### config.mk
export PLATFORM = ihp-sg13g2
export DESIGN_NAME = processing_unit
export DESIGN_NICKNAME = d
export VERILOG_FILES = /design/src/rtl/processing_unit.sv
export SDC_FILE = /design/constraint.sdc
export NUM_CORES = 1
export LEC_CHECK = 0
export ABC_AREA = 1
export ABC_CLOCK_PERIOD_IN_PS = 2150
export BUFFER_PORTS_ARGS = -buffer_cell sg13g2_buf_4
export CORE_ASPECT_RATIO = 0.9
export CORE_MARGIN = 25
export CORE_UTILIZATION = 28
export CTS_CLUSTER_DIAMETER = 50
export CTS_CLUSTER_SIZE = 8
export DETAILED_ROUTE_END_ITERATION = 10
export GPL_ROUTABILITY_DRIVEN = 1
export PLACE_DENSITY = 0.56
export SKIP_CTS_REPAIR_TIMING = 1
export SYNTH_ARGS = -nofsm -noshare
export SYNTH_HDL_FRONTEND = slang
export SYNTH_SLANG_ARGS = --single-unit
### constraint.sdc
create_clock -name clk -period 2.15 [get_ports clk]
set_clock_uncertainty 0.05 [all_clocks]
set_input_delay 0.3225 -clock clk [delete_from_list [all_inputs] [get_ports clk]]
set_output_delay 0.3225 -clock clk [all_outputs]
set_load 0.05 [all_outputs]
### src/rtl/processing_unit.sv
// Datapath of the RISC stored-program machine: general registers, PC, IR,
// address register, ALU operand/flag registers, the two bus muxes and the ALU.
module processing_unit #(
    parameter int word_size = 8,
    parameter int op_size   = 4,
    parameter int sel1_size = 3,
    parameter int sel2_size = 2
) (
    input  logic                 clk,
    input  logic                 rst,
    input  logic                 Load_R0,
    input  logic                 Load_R1,
    input  logic                 Load_R2,
    input  logic                 Load_R3,
    input  logic                 Load_PC,
    input  logic                 Inc_PC,
    input  logic                 Load_IR,
    input  logic                 Load_Add_R,
    input  logic                 Load_Reg_Y,
    input  logic                 Load_Reg_Z,
    input  logic [sel1_size-1:0] Sel_Bus_1_Mux,
    input  logic [sel2_size-1:0] Sel_Bus_2_Mux,
    input  logic [word_size-1:0] mem_word,
    output logic [word_size-1:0] instruction,
    output logic                 zero,
    output logic [word_size-1:0] address,
    output logic [word_size-1:0] Bus_1
);

    localparam logic [op_size-1:0] OP_ADD = op_size'(1);
    localparam logic [op_size-1:0] OP_SUB = op_size'(2);
    localparam logic [op_size-1:0] OP_AND = op_size'(3);
    localparam logic [op_size-1:0] OP_NOT = op_size'(4);

    logic [word_size-1:0] r0, r1, r2, r3;
    logic [word_size-1:0] pc, ir, add_r, reg_y;
    logic                 reg_z;
    logic [word_size-1:0] bus_2;
    logic [word_size-1:0] alu_out;
    logic                 alu_zero;
    logic [op_size-1:0]   opcode;

    assign opcode      = ir[word_size-1 -: op_size];
    assign instruction = ir;
    assign zero        = reg_z;
    assign address     = add_r;

    // NOTE: every combinational output gets a default first so no select
    // value can leave it unassigned and infer a latch.
    always_comb begin
        Bus_1 = '0;
        case (Sel_Bus_1_Mux)
            sel1_size'(0): Bus_1 = r0;
            sel1_size'(1): Bus_1 = r1;
            sel1_size'(2): Bus_1 = r2;
            sel1_size'(3): Bus_1 = r3;
            sel1_size'(4): Bus_1 = pc;
            default:       Bus_1 = '0;
        endcase
    end

    always_comb begin
        bus_2 = '0;
        case (Sel_Bus_2_Mux)
            sel2_size'(0): bus_2 = alu_out;
            sel2_size'(1): bus_2 = Bus_1;
            sel2_size'(2): bus_2 = mem_word;
            default:       bus_2 = '0;
        endcase
    end

    // Operand Y always comes from Reg_Y, operand B from Bus_1; SUB is B - Y.
    always_comb begin
        alu_out = '0;
        case (opcode)
            OP_ADD:  alu_out = reg_y + Bus_1;
            OP_SUB:  alu_out = Bus_1 - reg_y;
            OP_AND:  alu_out = reg_y & Bus_1;
            OP_NOT:  alu_out = ~Bus_1;
            default: alu_out = '0;
        endcase
    end

    assign alu_zero = (alu_out == '0);

    // NOTE: state registers use non-blocking assignments so a register that is
    // both the Bus_1 source and the load target captures its pre-edge value.
    always_ff @(posedge clk or negedge rst) begin
        if (!rst) begin
            r0    <= '0;
            r1    <= '0;
            r2    <= '0;
            r3    <= '0;
            ir    <= '0;
            add_r <= '0;
            reg_y <= '0;
            reg_z <= 1'b0;
        end else begin
            if (Load_R0)    r0    <= bus_2;
            if (Load_R1)    r1    <= bus_2;
            if (Load_R2)    r2    <= bus_2;
            if (Load_R3)    r3    <= bus_2;
            if (Load_IR)    ir    <= bus_2;
            if (Load_Add_R) add_r <= bus_2;
            if (Load_Reg_Y) reg_y <= bus_2;
            if (Load_Reg_Z) reg_z <= alu_zero;
        end
    end

    // Load_PC takes priority over Inc_PC; increment wraps at the word width.
    always_ff @(posedge clk or negedge rst) begin
        if (!rst) begin
            pc <= '0;
        end else if (Load_PC) begin
            pc <= bus_2;
        end else if (Inc_PC) begin
            pc <= pc + word_size'(1);
        end
    end

endmodule

### ihp-sg13g2_excerpts/config.mk
# Some lines of ihp-sg13g2/config.mk
# The design's config.mk overrides what is set with ?=.
export DONT_USE_CELLS += \
sg13g2_lgcp_1 \
sg13g2_sighold \
sg13g2_slgcp_1 \
sg13g2_dfrbp_2
export IO_PLACER_V ?= Metal2
export IO_PLACER_H ?= Metal3
export CORE_MARGIN ?= 17.5
export PLACE_DENSITY ?= 0.65
export MIN_ROUTING_LAYER    ?= Metal2
export MAX_ROUTING_LAYER    ?= Metal5
### ihp-sg13g2_excerpts/tech.lef
# Some lines of ihp-sg13g2/lef/sg13g2_tech.lef
LAYER Metal2
  TYPE ROUTING ;
  DIRECTION VERTICAL ;
  PITCH 0.48 ;
  WIDTH 0.20 ;
END Metal2
LAYER Metal3
  TYPE ROUTING ;
  DIRECTION HORIZONTAL ;
  PITCH 0.42 ;
  WIDTH 0.20 ;
END Metal3
LAYER Metal4
  TYPE ROUTING ;
  DIRECTION VERTICAL ;
  PITCH 0.48 ;
  WIDTH 0.20 ;
END Metal4
LAYER Metal5
  TYPE ROUTING ;
  DIRECTION HORIZONTAL ;
  PITCH 0.42 ;
  WIDTH 0.20 ;
END Metal5
# Some lines of ihp-sg13g2/lef/sg13g2_stdcell.lef
SITE CoreSite
  CLASS CORE ;
  SIZE 0.48 BY 3.78 ;
END CoreSite
### ihp-sg13g2_excerpts/setRC.tcl
# Some lines of ihp-sg13g2/setRC.tcl
# Resistance in kohm and capacitance in pF, per um of wire. Final timing uses extracted values instead.
set_layer_rc -layer Metal2 -resistance 2.53519E-03 -capacitance 1.69121E-04
set_layer_rc -layer Metal3 -resistance 1.54329E-03 -capacitance 1.82832E-04
set_layer_rc -layer Metal4 -resistance 6.31424E-04 -capacitance 1.66454E-04
set_layer_rc -layer Metal5 -resistance 6.84051E-04 -capacitance 8.57431E-05
set_wire_rc -signal -resistance 2.07259E-03 -capacitance 1.73072E-04
set_wire_rc -clock -resistance 2.48603E-03 -capacitance 1.44812E-04
### ihp-sg13g2_excerpts/cells.lib
/* An excerpt, not the whole library; the values are those that the flow read. It holds, for a
   selection of cell families, the type with the most total area after synthesis of run 1. It also
   covers part of the worst setup path after synthesis of run 1. Delay tables are given for some
   arcs of that path. Other cells, attributes and tables are omitted. */
/* ihp-sg13g2/lib/sg13g2_stdcell_typ_1p20V_25C.lib */
library (sg13g2_stdcell_typ_1p20V_25C) {
  delay_model : table_lookup;
  capacitive_load_unit (1,pf);
  leakage_power_unit : "1pW";
  time_unit : "1ns";
  voltage_unit : "1V";
  nom_temperature : 25;
  nom_voltage : 1.2;
  operating_conditions (sg13g2_stdcell_typ_1p20V_25C) {
    process : 1;
    temperature : 25;
    voltage : 1.2;
  }
  lu_table_template (TIMING_DELAY_7x7ds1) {
    variable_1 : input_net_transition;
    variable_2 : total_output_net_capacitance;
  }
  cell (sg13g2_a21oi_1) {
    area : 9.072;
    cell_leakage_power : 114.477;
    pin (Y) {
      direction : "output";
      function : "!((A1*A2)+B1)";
    }
    pin (A1) {
      direction : "input";
      capacitance : 0.00301392;
    }
    pin (A2) {
      direction : "input";
      capacitance : 0.00304949;
    }
    pin (B1) {
      direction : "input";
      capacitance : 0.00287829;
    }
  }
  cell (sg13g2_buf_4) {
    area : 14.5152;
    pin (X) {
      direction : "output";
      function : "A";
      timing () {
        related_pin : "A";
        timing_sense : positive_unate;
        timing_type : combinational;
        cell_rise (TIMING_DELAY_7x7ds1) {
          index_1 ("0.0186, 0.0966, 0.174, 0.3294, 0.6408, 1.263, 2.5074");
          index_2 ("0.001, 0.0936, 0.156, 0.2592, 0.432, 0.72, 1.2");
          values ( \
            "0.0708627, 0.146472, 0.190494, 0.262318, 0.382614, 0.582578, 0.915767", \
            "0.112562, 0.189354, 0.233147, 0.305124, 0.425221, 0.625319, 0.958699", \
            "0.142069, 0.221334, 0.264958, 0.336668, 0.456993, 0.657009, 0.989728", \
            "0.186016, 0.270647, 0.313167, 0.384914, 0.504516, 0.704125, 1.03711", \
            "0.250398, 0.343617, 0.387176, 0.458528, 0.576566, 0.774763, 1.10751", \
            "0.343592, 0.452729, 0.497676, 0.567669, 0.685707, 0.882699, 1.21466", \
            "0.476174, 0.609273, 0.659483, 0.731131, 0.84833, 1.04444, 1.3752" \
          );
        }
      }
    }
    pin (A) {
      direction : "input";
      capacitance : 0.00370215;
    }
  }
  cell (sg13g2_dfrbpq_1) {
    area : 48.9888;
    cell_leakage_power : 510.516;
    pin (Q) {
      direction : "output";
      function : "IQ";
    }
    pin (CLK) {
      direction : "input";
      capacitance : 0.00276968;
    }
    pin (D) {
      direction : "input";
      capacitance : 0.00141962;
    }
    pin (RESET_B) {
      direction : "input";
      capacitance : 0.00508666;
    }
    ff (IQ,IQN) {
      clear : "RESET_B'";
      clocked_on : "CLK";
      next_state : "D";
    }
  }
  cell (sg13g2_inv_4) {
    area : 10.8864;
    pin (Y) {
      direction : "output";
      function : "!(A)";
      timing () {
        related_pin : "A";
        timing_sense : negative_unate;
        timing_type : combinational;
        cell_fall (TIMING_DELAY_7x7ds1) {
          index_1 ("0.0186, 0.0966, 0.174, 0.3294, 0.6408, 1.263, 2.5074");
          index_2 ("0.001, 0.0936, 0.156, 0.2592, 0.432, 0.72, 1.2");
          values ( \
            "0.0162646, 0.0721143, 0.106943, 0.164463, 0.260761, 0.421334, 0.688736", \
            "0.0319803, 0.117677, 0.155566, 0.214491, 0.310953, 0.471342, 0.73874", \
            "0.0399339, 0.151627, 0.196367, 0.260684, 0.359729, 0.520436, 0.787565", \
            "0.0498548, 0.202455, 0.260076, 0.338028, 0.4494, 0.616963, 0.884761", \
            "0.0632911, 0.277363, 0.355427, 0.458509, 0.59727, 0.791468, 1.07765", \
            "0.0809626, 0.381209, 0.492814, 0.63427, 0.822692, 1.06998, 1.41155", \
            "0.10351, 0.516585, 0.67809, 0.883321, 1.14304, 1.48649, 1.93155" \
          );
        }
      }
    }
    pin (A) {
      direction : "input";
      capacitance : 0.0112211;
    }
  }
  cell (sg13g2_nand2_1) {
    area : 7.2576;
    cell_leakage_power : 81.2456;
    pin (Y) {
      direction : "output";
      function : "!(A*B)";
    }
    pin (A) {
      direction : "input";
      capacitance : 0.00288593;
    }
    pin (B) {
      direction : "input";
      capacitance : 0.00297812;
    }
  }
  cell (sg13g2_nand2_2) {
    area : 10.8864;
    pin (Y) {
      direction : "output";
      function : "!(A*B)";
      timing () {
        related_pin : "B";
        timing_sense : negative_unate;
        timing_type : combinational;
        cell_rise (TIMING_DELAY_7x7ds1) {
          index_1 ("0.0186, 0.0966, 0.174, 0.3294, 0.6408, 1.263, 2.5074");
          index_2 ("0.001, 0.0468, 0.078, 0.1296, 0.216, 0.36, 0.6");
          values ( \
            "0.0246127, 0.0903247, 0.133784, 0.205462, 0.325464, 0.525477, 0.858124", \
            "0.0487727, 0.133504, 0.17829, 0.250165, 0.370137, 0.570481, 0.902809", \
            "0.0611994, 0.168046, 0.21761, 0.292105, 0.412426, 0.612261, 0.945095", \
            "0.0776601, 0.22231, 0.28416, 0.370306, 0.49817, 0.700453, 1.03333", \
            "0.0970966, 0.301209, 0.384331, 0.496352, 0.649772, 0.871069, 1.21215", \
            "0.117837, 0.402762, 0.52099, 0.672913, 0.87744, 1.15228, 1.53852", \
            "0.135257, 0.528177, 0.697817, 0.918504, 1.20165, 1.57283, 2.06489" \
          );
        }
      }
    }
    pin (A) {
      direction : "input";
      capacitance : 0.00559162;
    }
    pin (B) {
      direction : "input";
      capacitance : 0.00571313;
    }
  }
  cell (sg13g2_nor2_1) {
    area : 7.2576;
    cell_leakage_power : 82.9235;
    pin (Y) {
      direction : "output";
      function : "!(A+B)";
    }
    pin (A) {
      direction : "input";
      capacitance : 0.00304068;
    }
    pin (B) {
      direction : "input";
      capacitance : 0.00291906;
    }
  }
  cell (sg13g2_o21ai_1) {
    area : 9.072;
    cell_leakage_power : 126.64;
    pin (Y) {
      direction : "output";
      function : "!((A1+A2)*B1)";
    }
    pin (A1) {
      direction : "input";
      capacitance : 0.00337155;
    }
    pin (A2) {
      direction : "input";
      capacitance : 0.0033406;
    }
    pin (B1) {
      direction : "input";
      capacitance : 0.00320963;
    }
  }
}
## Yosys cells after proc, flatten, opt, wreduce, memory -nomap -nowiden

Cells that the tools add are included.

- Bits in registers: 65
- Bits in latches: 0
- Memory bits (writable): 0
- ROM bits: 0
- Output and inout bits: 25
- Memories kept: 0

- Add/subtract/negate cells: 3
- Multipliers: 0
- Divide/modulo/power cells: 0
- Order comparisons: 0
- Equality and inequality tests: 10
- Shifts and indexed selects: 0
- Muxes and demuxes: 5
- Bitwise operators: 2
- Reduce and logical (&&, ||, !) cells: 4

Operators by type and width:

| kind | count |
|---|---|
| 8-bit one-hot mux with 5 select lines | 1 |
| 8-bit one-hot mux with 4 select lines | 1 |
| 8-bit one-hot mux with 3 select lines | 1 |
| 8-bit 2-to-1 mux | 2 |
| 8-bit by 1-bit adder with 8-bit output (second input constant) | 1 |
| 8-bit adder | 1 |
| 8-bit bitwise AND | 1 |
| 4-bit by 2-bit equality test with 1-bit output (second input constant) | 2 |
| 8-bit logical NOT | 1 |
| 8-bit NOT | 1 |
| 8-bit subtractor | 1 |
| 3-bit by 2-bit equality test with 1-bit output (second input constant) | 2 |
| 4-bit by 1-bit equality test with 1-bit output (second input constant) | 1 |
| 4-bit by 3-bit equality test with 1-bit output (second input constant) | 1 |
| 3-bit by 1-bit equality test with 1-bit output (second input constant) | 1 |
| 3-bit equality test (second input constant) | 1 |
| 3-bit logical NOT | 1 |
| 2-bit by 1-bit equality test with 1-bit output (second input constant) | 1 |
| 2-bit equality test (second input constant) | 1 |
| 2-bit logical NOT | 1 |
| 2-bit nonzero test | 1 |

## Longest topological paths before layout

Gate-level depths: netlist of run 1.

- Depth after elaboration: 6
- Depth in mapped cells: 25
- Mapped depth without buffers: 25

## Worst setup path before layout of run 1

No wires, ideal clock.

- Kind: input to register
- From: in Sel_Bus_1_Mux[1]
- To: reg ir[6], in the netlist instruction[6]
- Arrival time: 1.783 ns
- Path slack: 0.199 ns
- Cell stages on the path: 21
- Path buffers: 1
- Path through: inv_4 -> nor3_2 -> nand2_1 -> o21ai_1 -> nor3_2 -> inv_1 -> nand2_1 -> nand2_2 -> nand2_2 -> nand2_2 -> nand2_2 -> nand2_2 -> nand2_2 -> nand2_2 -> o21ai_1 -> o21ai_1 -> nand2_1 -> nand3_1 -> buf_4 -> nand2_1 -> nand2_1

- Longest elaborated chain between the ends: 5

RTL lines:

| what | RTL line | text |
|---|---|---|
| start, declared | 21 | `input logic [sel1_size-1:0] Sel_Bus_1_Mux,` |
| 3-bit equality test (tied with other cells) | 52 | `case (Sel_Bus_1_Mux)` |
| 8-bit one-hot mux with 5 select lines * | 52 |  |
| named net Bus_1[2] | 27 | `output logic [word_size-1:0] Bus_1` |
| 8-bit subtractor or 8-bit adder (tied branches) | 77, 76 |  |
| 8-bit one-hot mux with 4 select lines * | 75 | `case (opcode)` |
| 8-bit one-hot mux with 3 select lines * | 64 | `case (Sel_Bus_2_Mux)` |
| end signal, assigned | 103 | `if (Load_IR) ir <= bus_2;` |
| end, declared | 36 | `logic [word_size-1:0] pc, ir, add_r, reg_y;` |

Mark *: on every way through the listed nets, which the timed path passes. The rest lies on a longest branch.
A chain may end at the register's enable or synchronous reset.

## Final worst setup path of run 1

- From: reg ir[7], in the netlist instruction[7]
- To: reg r0[6]

- Longest elaborated chain between the ends: 3

RTL lines:

| what | RTL line | text |
|---|---|---|
| 4-bit by 3-bit equality test with 1-bit output (tied with other cells) | 75 |  |
| 8-bit one-hot mux with 4 select lines * | 75 |  |
| 8-bit one-hot mux with 3 select lines * | 64 |  |
| end signal, assigned | 99 | `if (Load_R0) r0 <= bus_2;` |
| end, declared | 35 | `logic [word_size-1:0] r0, r1, r2, r3;` |

Every way passes the cells marked *; elsewhere a longest branch is shown, timed or not.

## The excerpt's cells in the synthesized netlist of run 1

Cells by type:

| library cell | count | total area (um2) |
|---|---|---|
| dfrbpq_1 | 65 | 3184.3 |
| nand2_1 | 96 | 696.7 |
| a21oi_1 | 42 | 381.0 |
| nor2_1 | 49 | 355.6 |
| o21ai_1 | 35 | 317.5 |
| nand2_2 | 14 | 152.4 |
| inv_4 | 2 | 21.8 |
| buf_4 | 1 | 14.5 |
| types not in the excerpt (23) | 151 | 1473.0 |
| all cells | 455 | 6596.8 |

## Cell delays on the worst setup path before layout of run 1

No wires, ideal clock.

- Kind: input to register
- Input arrival: 0.3225 ns

Arc by arc:

| library cell | pins | transitions | input transition (ns) | fanout | load (pF) | cell delay (ns) | arrival at the output (ns) |
|---|---|---|---|---|---|---|---|
| inv_4 | A -> Y | rise -> fall | 0.0000 | 3 | 0.0136 | 0.0192 | 0.3417 |
| nor3_2 | C -> Y | fall -> rise | 0.0137 | 7 | 0.0237 | 0.1475 | 0.4892 |
| nand2_1 | A -> Y | rise -> fall | 0.1810 | 1 | 0.0031 | 0.0795 | 0.5687 |
| o21ai_1 | B1 -> Y | fall -> rise | 0.0587 | 1 | 0.0058 | 0.0570 | 0.6258 |
| nor3_2 | B -> Y | rise -> fall | 0.0973 | 3 | 0.0107 | 0.0687 | 0.6945 |
| inv_1 | A -> Y | fall -> rise | 0.0436 | 4 | 0.0597 | 0.1996 | 0.8941 |
| nand2_1 | A -> Y | rise -> fall | 0.2472 | 1 | 0.0055 | 0.1047 | 0.9988 |
| nand2_2 | B -> Y | fall -> rise | 0.0807 | 2 | 0.0087 | 0.0574 | 1.0562 |
| nand2_2 | A -> Y | rise -> fall | 0.0425 | 2 | 0.0083 | 0.0513 | 1.1075 |
| nand2_2 | A -> Y | fall -> rise | 0.0460 | 2 | 0.0092 | 0.0404 | 1.1478 |
| nand2_2 | A -> Y | rise -> fall | 0.0406 | 2 | 0.0084 | 0.0509 | 1.1987 |
| nand2_2 | A -> Y | fall -> rise | 0.0481 | 2 | 0.0087 | 0.0401 | 1.2388 |
| nand2_2 | A -> Y | rise -> fall | 0.0435 | 2 | 0.0083 | 0.0516 | 1.2904 |
| nand2_2 | A -> Y | fall -> rise | 0.0490 | 3 | 0.0118 | 0.0454 | 1.3359 |
| o21ai_1 | A2 -> Y | rise -> fall | 0.0476 | 1 | 0.0032 | 0.0575 | 1.3934 |
| o21ai_1 | A2 -> Y | fall -> rise | 0.0539 | 2 | 0.0052 | 0.1019 | 1.4953 |
| nand2_1 | A -> Y | rise -> fall | 0.0920 | 1 | 0.0028 | 0.0608 | 1.5561 |
| nand3_1 | A -> Y | fall -> rise | 0.0530 | 1 | 0.0039 | 0.0453 | 1.6014 |
| buf_4 | A -> X | rise -> rise | 0.0438 | 8 | 0.0262 | 0.1050 | 1.7064 |
| nand2_1 | A -> Y | rise -> fall | 0.0440 | 1 | 0.0028 | 0.0458 | 1.7522 |
| nand2_1 | A -> Y | fall -> rise | 0.0426 | 1 | 0.0014 | 0.0305 | 1.7826 |

- Arrival time: 1.7826 ns
- Required time: 1.9819 ns
- Path slack: 0.1992 ns

==> impl_metrics.toml, run 1 <==
[setup_path]
crit_chain = "nor2_2 -> nand2_2 -> buf_1 -> nand2_1 -> xnor2_1 -> xor2_1 -> nand2_2 -> nand2_2 -> nand2_2 -> nand2_2 -> nand2_2 -> nand2_2 -> and2_1 -> o21ai_1 -> nand2_1 -> nand3_1 -> buf_8 -> nand2_1 -> nand2_1"
path_buf_inv = 2
max_stage_delay_ps = 200
crit_slowest_cell = "dfrbpq_2"
end_kind = "register"
arrival_ps = 2090
path_class = "reg -> reg"
path_delay_family = "simple AND/OR/NAND/NOR gates"
cp_max_fo = 8
path_common_cell = "nand2_2"
required_ps = 2270
cp-start-kind = "register"

[synth]
synth_cell_types = 31
syn_nets = 480
ys.warnings.count = 1
synthTopCellsByArea = "dfrbpq_1 48%, nand2_1 11%, a21oi_1 5.8%, nor2_1 5.4%, o21ai_1 4.8%"
synth_top_area_cell = "dfrbpq_1"
synth_area_per_cell_um2 = 14.50
synthCells = 455
synth_top_cell_area_share_pct = 48.27
ys_seq_elements = 65
ys_seq_area_share_pct = 48.27
mappedNetlistArea_um2 = 6597

[sta]
worst_pin_slew_ps = 376.5
tns_ps = 0
rsz0062_at_grt = "false"
setup_violations = 0
finalCriticalPeriod_ps = 1976
maxSlewHeadroom_pct = 84.98
fin_crit_sh_pct = 91.92
fmax_ghz = 0.5060
hold_viol = 0
slew_viol_final = 0
drv_fanout = 1

[die]
n_tap_cell = 0
initial_core_util_pct = 28.48
design.core.area_um2 = 23170
rows = 38
die_w_um = 211.8
dieArea_um2 = 41430
fp.dieH_um = 195.6
io-pin-count = 50

[clocking]
clk_pin_slew_worst_paths_ps = 30
cts_tree = "built"
clk_latency_ps = 290
clock_tree.buffer_depth = 2
cts-root-buf = "buf_8"
htree_levels = 4
cts_buffers = 17
clock_sinks = 65

[drt]
drtPass1Iterations = 4
routed_wl_um = 15510
drt_iter0_drc = 107
viasPerCell = 5.811
vias = 3312
detail-route-antenna-nets = 0
drc = 0
wl_per_cell_um = 27.20

[global_routing]
grt_max_degree = 17
grt_overflow_total = 0
grtUsageTotal_pct = 5.021
antenna_found_initial = 0
grt_pass1_wl_um = 23480
grt_pass1_vias = 3496

[run]
drv_cap = 0

[finish]
finish.instance_area_um2 = 8468
regArea_um2 = 3192
areaGrowthSynthToFinish_pct = 28.36
drive_above_1_share_pct = 19.65
multi_input_area_um2 = 3054
finalNetCount = 582
fill_cells = 1513
diodes = 0

[power_and_ir_drop]
p_leak_nw = 971.0
ir_drop_v = 0.006881
power.density_nw_per_um2 = 538.5

[status]
violations = "max-fanout violations"
status = "finished, violations left"

[placed_design]
place_area_um2 = 7582
hpwlAfterDp_um = 12060
gp_congestion = 0.4844
port_buffers = 49

[hold_path]
hp-class = "in -> reg"
## cells in the final DEF (no fill, tap or decap), types with 2 or more instances in the layout
cell,count
a21oi_1,42
a221oi_1,6
a22oi_1,9
and2_1,5
buf_1,45
buf_16,16
buf_2,4
buf_4,49
buf_8,5
dfrbpq_1,61
dfrbpq_2,4
inv_1,48
inv_2,3
inv_4,2
mux2_1,5
nand2_1,94
nand2_2,16
nand2b_1,7
nand3_1,15
nand4_1,5
nor2_1,49
nor2_2,6
nor2b_1,9
nor3_1,2
nor3_2,5
nor4_1,2
o21ai_1,35
xnor2_1,11
xor2_1,5
## cell families (layout without fill, tap and decap cells)
kind of cell	count (synthesis)	in the layout	synth area share (%)
buf+inv	57	172	5.556
flops	65	65	48.27
mux	5	5	1.375
simple gates	218	218	27.48
xor+xnor	16	16	3.521
compound gates	94	94	13.80
## path summary, 6_finish.rpt
check                                            from                      to  slack [ps]  cells past startpoint
max                        instruction[7]$_DFFE_PN0P_       r0[6]$_DFFE_PN0P_         170                     19
max in group asynchronous                         rst       r1[3]$_DFFE_PN0P_        1310                      3
min reg2reg                          zero$_DFFE_PN0P_        zero$_DFFE_PN0P_         240                      2
min                                           Load_R1       r1[0]$_DFFE_PN0P_         140                      2
min in group asynchronous                         rst  address[3]$_DFFE_PN0P_         180                      1
max reg2reg                instruction[7]$_DFFE_PN0P_       r0[6]$_DFFE_PN0P_         170                     19
## through the flow
stage / util (%) / instances / power [W] / hold WS, ps / setup slack [ps]
after global placement: 32.73 / 533 / 0.002962 / 234.2 / 4.274
after detailed placement: 32.73 / 533 / 0.002977 / 235.5 / -24.27
after global routing: 36.55 / 570 / 0.004747 / 123.5 / 3.310
after floorplan: - / 455 / 0.002592 / 217.7 / 199.2
final: 36.55 / 570 / 0.004560 / 142.9 / 173.8
after CTS: 36.32 / 565 / 0.004572 / 129.2 / 153.5
## cell usage after synthesis (all sizes together)
cell    count
nand2     110
dfrbpq     65
nor2       55
a21oi      43
inv        38
o21ai      35
buf        19
nand3      15
xnor2      11
nor2b      10
a22oi       9
nand2b      7
nor3        7
a221oi      6
and2        5
mux2        5
nand4       5
xor2        5
nor4        2
a21o        1
and3        1
or4         1
## sequential cells by signal (all words and copies together), names as in the netlist
signal       count
address          8
instruction      8
pc               8
r0               8
r1               8
r2               8
r3               8
reg_y            8
zero             1
## power by group
group          switching (W)  internal [W]
clock               0.000451       0.00113
sequential          0.000102       0.00190
combinational       0.000593      0.000379
## worst reg2reg max path, stage delays in order (launching register included)
cell and delay, ps:
dfrbpq_2 200, nor2_2 100, nand2_2 100, buf_1 130
nand2_1 70, xnor2_1 130, xor2_1 190, nand2_2 90
nand2_2 50, nand2_2 60, nand2_2 40, nand2_2 60
nand2_2 50, and2_1 90, o21ai_1 90, nand2_1 50
nand3_1 110, buf_8 120, nand2_1 40, nand2_1 50
## final cells by class
class / instances / share of cell area [%]
Sequential cell: 65 / 37.69
Multi-Input combinational cell: 333 / 36.06
Timing Repair Buffer: 102 / 13.80
Clock buffer: 17 / 8.849
Inverter: 38 / 2.636
Clock inverter: 15 / 0.9642
## per-layer routing
layer   routed length [µm]  part of all wire (%)  track usage (%)
Metal3                7543                    49            8.832
Metal5                   0                     0                0
Metal2                7849                    51            11.49
Metal4                 113                  0.73                0
(Power assumes the default switching activity.)
==> run 2: changes to the inputs <==
--- a/config.mk
+++ b/config.mk
@@ -7,7 +7,7 @@
 export LEC_CHECK = 0
 export ABC_AREA = 1
 export ABC_CLOCK_PERIOD_IN_PS = 2150
-export BUFFER_PORTS_ARGS = -buffer_cell sg13g2_buf_4
+export BUFFER_PORTS_ARGS = -buffer_cell sg13g2_buf_1
 export CORE_ASPECT_RATIO = 0.9
 export CORE_MARGIN = 25
 export CORE_UTILIZATION = 28
==> impl_metrics.toml, run 2 (synthesis results as in run 1) <==
[status]
status = "finished, violations left"
violations = "max-fanout violations"

[clocking]
clock_sinks = 65
cts_tree = "built"
cts-root-buf = "buf_8"
htree_levels = 4
clk_pin_slew_worst_paths_ps = 30
clk_latency_ps = 300
cts_buffers = 17
clock_tree.buffer_depth = 2

[setup_path]
arrival_ps = 2090
cp_max_fo = 8
required_ps = 2270
r2r_slack_ps = 190
path_class = "reg -> reg"
cp-start-kind = "register"
end_kind = "register"
r2r_cells = 25

[hold_path]
hp-class = "in -> reg"
whs_path_depth = 2

[finish]
regArea_um2 = 3186
areaGrowthSynthToFinish_pct = 24.50
drive_above_1_share_pct = 9.744
fill_cells = 1549
multi_input_area_um2 = 3050
final_cell_mix = "109 x buf_1, 95 x nand2_1, 64 x dfrbpq_1"
diodes = 0
finalNetCount = 597
fin_cells = 585
final_common_cell = "buf_1"

[power_and_ir_drop]
clkPwrFrac_pct = 35.5
switching_share_pct = 25.41
power.density_nw_per_um2 = 550.4
comb_power_share_pct = 20.4
ir_drop_v = 0.009647
p_int_w = 0.003371
power_frac_seq_pct = 44.1
p_leak_nw = 971.7
power_switching_w = 0.001149

[placed_design]
gp_congestion = 0.4869
placedCellCount = 551
port_buffers = 49
hpwlAfterDp_um = 11950

[global_routing]
grt_pass1_wl_um = 23700
antenna_found_initial = 0
grt_pass1_vias = 3537
grt_overflow_total = 0
grt_max_degree = 17
grtUsageTotal_pct = 5.063

[sta]
rsz0062_at_grt = "false"
fin_crit_sh_pct = 91.33
maxSlewHeadroom_pct = 85.57
holdWs_ps = 156.9
finalCriticalPeriod_ps = 1964
hold_viol = 0
worst_pin_slew_ps = 361.8
drv_fanout = 1
fmax_ghz = 0.5093
tns_ps = 0
slew_viol_final = 0
setup_violations = 0

[die]
die_w_um = 211.8
dieArea_um2 = 41430
rows = 38
n_tap_cell = 0
design.core.area_um2 = 23170
fp.dieH_um = 195.6
initial_core_util_pct = 28.48
io-pin-count = 50

[drt]
vias = 3378
drtPass1Iterations = 4
drc = 0
routed_wl_um = 15280
detail-route-antenna-nets = 0
viasPerCell = 5.774
wl_per_cell_um = 26.12
drt_iter0_drc = 149

[run]
drv_cap = 0
-- run 2: final cells by class --
type / instances / area share (%)
sequential: 65 / 38.79
multi-input combinational: 333 / 37.13
timing repair buffer: 117 / 11.29
clock buffer: 17 / 9.123
inverter: 38 / 2.673
clock inverter: 15 / 0.9940
-- run 2: worst max-delay path: stages (launching register included) --
cell	delay (ps)
dfrbpq_1	210
nor2_2	110
nand2_2	110
nand2_1	50
nand2_1	60
nand2_2	40
nor2b_2	110
o21ai_1	100
nand2_2	50
nand2_2	50
nand2_2	40
nand2_2	60
nand2_2	40
nand2_2	60
nand2_2	40
nand2_2	60
nand2_2	40
nand2_1	50
nand2_1	40
nand3_1	100
nand2_2	50
nand2_1	60
nand2_2	50
buf_8	100
nand2_1	50
nand2_1	40
-- run 2: worst paths after layout --
check,from,end
max in group asynchronous,rst,pc[0]$_DFFE_PN0P_
min in group asynchronous,rst,r1[6]$_DFFE_PN0P_
min,Load_PC,pc[1]$_DFFE_PN0P_
max,instruction[6]$_DFFE_PN0P_,r1[7]$_DFFE_PN0P_
max reg2reg,instruction[6]$_DFFE_PN0P_,r1[7]$_DFFE_PN0P_
min reg2reg,zero$_DFFE_PN0P_,zero$_DFFE_PN0P_
-- run 2: power by group through the flow --
stage                     Sequential [W]  Combinational (W)  Clock (W)
after floorplan                  0.00207           0.000520          0
after global placement           0.00200           0.000916          0
after detailed placement         0.00201           0.000926          0
after CTS                        0.00200           0.000930    0.00163
after global routing             0.00202            0.00102    0.00168
final                            0.00199           0.000921    0.00160
-- run 2: layer usage --
metal | vias up | routed length, µm | global-route usage (%)
Metal2 | 1546 | 7827 | 11.83
Metal3 | 38 | 7306 | 8.716
Metal1 | 1791 | - | -
Metal5 | - | 13 | 0
Metal4 | 3 | 130 | 0
-- run 2: metrics by stage --
| step | utilization (%) | power [W] | area (µm²) | setup slack (ps) |
|---|---|---|---|---|
| floorplan | - | 0.002592 | 6597 | 199.2 |
| global placement | 31.78 | 0.002921 | 7363 | -19.63 |
| detailed placement | 31.78 | 0.002935 | 7363 | -61.35 |
| CTS | 35.37 | 0.004553 | 8194 | 168.4 |
| global route | 35.46 | 0.004722 | 8214 | 0.3235 |
| finish | 35.46 | 0.004521 | 8214 | 186.4 |
==> run 3: changes to the inputs <==
--- a/config.mk
+++ b/config.mk
@@ -8,8 +8,7 @@
 export ABC_AREA = 1
 export ABC_CLOCK_PERIOD_IN_PS = 2150
 export BUFFER_PORTS_ARGS = -buffer_cell sg13g2_buf_1
-export CORE_ASPECT_RATIO = 0.9
-export CORE_MARGIN = 25
+export CORE_ASPECT_RATIO = 0.6
 export CORE_UTILIZATION = 28
 export CTS_CLUSTER_DIAMETER = 50
 export CTS_CLUSTER_SIZE = 8
@@ -17,6 +16,7 @@
 export GPL_ROUTABILITY_DRIVEN = 1
 export PLACE_DENSITY = 0.56
 export SKIP_CTS_REPAIR_TIMING = 1
+export SLEW_MARGIN = 25
 export SYNTH_ARGS = -nofsm -noshare
 export SYNTH_HDL_FRONTEND = slang
 export SYNTH_SLANG_ARGS = --single-unit
==> impl_metrics.toml, run 3 (synthesis results as in run 1) <==
[status]
status = "finished, violations left"
violations = "max-fanout violations"

[die]
n_tap_cell = 0
design.core.area_um2 = 23170
dieArea_um2 = 35880
initial_core_util_pct = 28.47
io-pin-count = 50
rows = 31
fp.dieH_um = 153.9
die_w_um = 233.2

[drt]
viasPerCell = 5.918
wl_per_cell_um = 27.48
vias = 3462
wl_metal3_um = 8607
drtPass1Iterations = 4
drc = 0
drt_iter0_drc = 198
routed_wl_um = 16080
metal2_length_um = 7212
detail-route-antenna-nets = 0
wl_metal4_um = 232

[sta]
drv_fanout = 1
setup_violations = 0
slew_viol_final = 0
tns_ps = 0
maxSlewHeadroom_pct = 86.10
rsz0062_at_grt = "true"
finalCriticalPeriod_ps = 2005
hold_viol = 0
fmax_ghz = 0.4988
worst_pin_slew_ps = 348.5
fin_crit_sh_pct = 93.25

[clocking]
clk_latency_ps = 290
cts-root-buf = "buf_8"
cts_buffers = 17
cts_tree = "built"
clock_tree.buffer_depth = 2
clk_pin_slew_worst_paths_ps = 30
clock_sinks = 65
htree_levels = 4

[setup_path]
r2r-end = "zero$_DFFE_PN0P_"
arrival_ps = 2120
path_class = "reg -> reg"
r2r_cells = 21
cp_max_fo = 5
end_kind = "register"
r2r_slack_ps = 150
cp-start-kind = "register"
required_ps = 2260
r2r-start = "instruction[5]$_DFFE_PN0P_"

[hold_path]
worstHoldStart = "Load_R3"
min_to = "r3[1]$_DFFE_PN0P_"
whs_path_depth = 2
hp-class = "in -> reg"

[finish]
final_cell_mix = "105 x buf_1, 92 x nand2_1, 61 x dfrbpq_1"
final_common_cell = "buf_1"
drive_above_1_share_pct = 11.62
finalNetCount = 597
diodes = 0
areaGrowthSynthToFinish_pct = 25.19
fin_cells = 585

[power_and_ir_drop]
clkPwrFrac_pct = 35.0
p_int_w = 0.003387
power.density_nw_per_um2 = 553.8
power_switching_w = 0.001186
power_frac_seq_pct = 43.7
p_leak_nw = 981.6
comb_power_share_pct = 21.3
switching_share_pct = 25.93
ir_drop_v = 0.006948

[global_routing]
grt_max_degree = 17
grt_pass1_vias = 3641
antenna_found_initial = 0
grt_pass1_wl_um = 24360
grtUsageTotal_pct = 6.038
grt_overflow_total = 0

[placed_design]
placedCellCount = 544
hpwlAfterDp_um = 12640
port_buffers = 49
gp_congestion = 0.4848

[run]
drv_cap = 0
==> run 3: worst max-delay path, stage by stage (launching register included) <==
cell and delay, ps:
dfrbpq_2 210, inv_2 40, nor2_2 50, nand2_2 130, nand3_1 70, nand2_1 70, nor2b_2 100, o21ai_1 140
nand2_2 80, nand2_2 50, nand2_2 70, nand2_2 50, nand2_2 50, nand2_2 40, nand2_2 60, buf_2 90
nand2_2 30, o21ai_1 80, buf_1 80, nor4_1 140, nand2b_1 100, o21ai_1 90
==> run 3: worst max-delay path by stage <==
stage                                  to  slack (ps)                       start  cells after the start
2_1_floorplan  instruction[6]$_DFFE_PN0P_         200            Sel_Bus_1_Mux[1]                     21
3_3_place_gp   instruction[5]$_DFFE_PN0P_         -70            Sel_Bus_1_Mux[2]                     22
3_5_place_dp            r0[7]$_DFFE_PN0P_        -120            Sel_Bus_1_Mux[2]                     24
4_1_cts                 r0[7]$_DFFE_PN0P_          80  instruction[5]$_DFFE_PN0P_                     22
5_1_grt                 r3[5]$_DFFE_PN0P_         -30  instruction[7]$_DFFE_PN0P_                     20
6_report                 zero$_DFFE_PN0P_         150  instruction[5]$_DFFE_PN0P_                     21
==> run 3: cell type report <==
cell class | instances | area [µm²]
flip-flops and latches | 65 | 3192
clock buffers | 17 | 749.3
fillers | 1488 | 14910
repair buffers | 117 | 954.4
inverters | 38 | 221.4
multi-input cells | 333 | 3061
clock inverters | 15 | 81.65
==> run 3: power groups by stage <==
stage,logic [W],registers [W],clock network [W]
finish,0.000975,0.00200,0.00160
global route,0.00107,0.00202,0.00167
CTS,0.000934,0.00200,0.00162
detailed placement,0.000929,0.00201,0
global placement,0.000916,0.00200,0
floorplan,0.000520,0.00207,0
==> run 3: metrics by stage <==
stage                     power, W  hold WS, ps  setup WS [ps]  util, %  area [µm²]
after global routing      0.004755        160.7         -26.68    35.64        8259
final                     0.004574        164.1          145.1    35.64        8259
after CTS                 0.004547        152.2          84.31    35.11        8136
after global placement    0.002916        232.9         -65.77    31.52        7305
after floorplan           0.002592        217.7          199.2        -        6597
after detailed placement  0.002935        237.1         -120.9    31.52        7305
==> run 3: routing by layer <==
layer | vias to the layer above | share of wire [%] | track usage [%]
Metal4 | 4 | 1.4 | 0.01233
Metal3 | 66 | 54 | 11.78
Metal1 | 1791 | - | -
Metal2 | 1601 | 45 | 12.33
Metal5 | - | 0.16 | 0
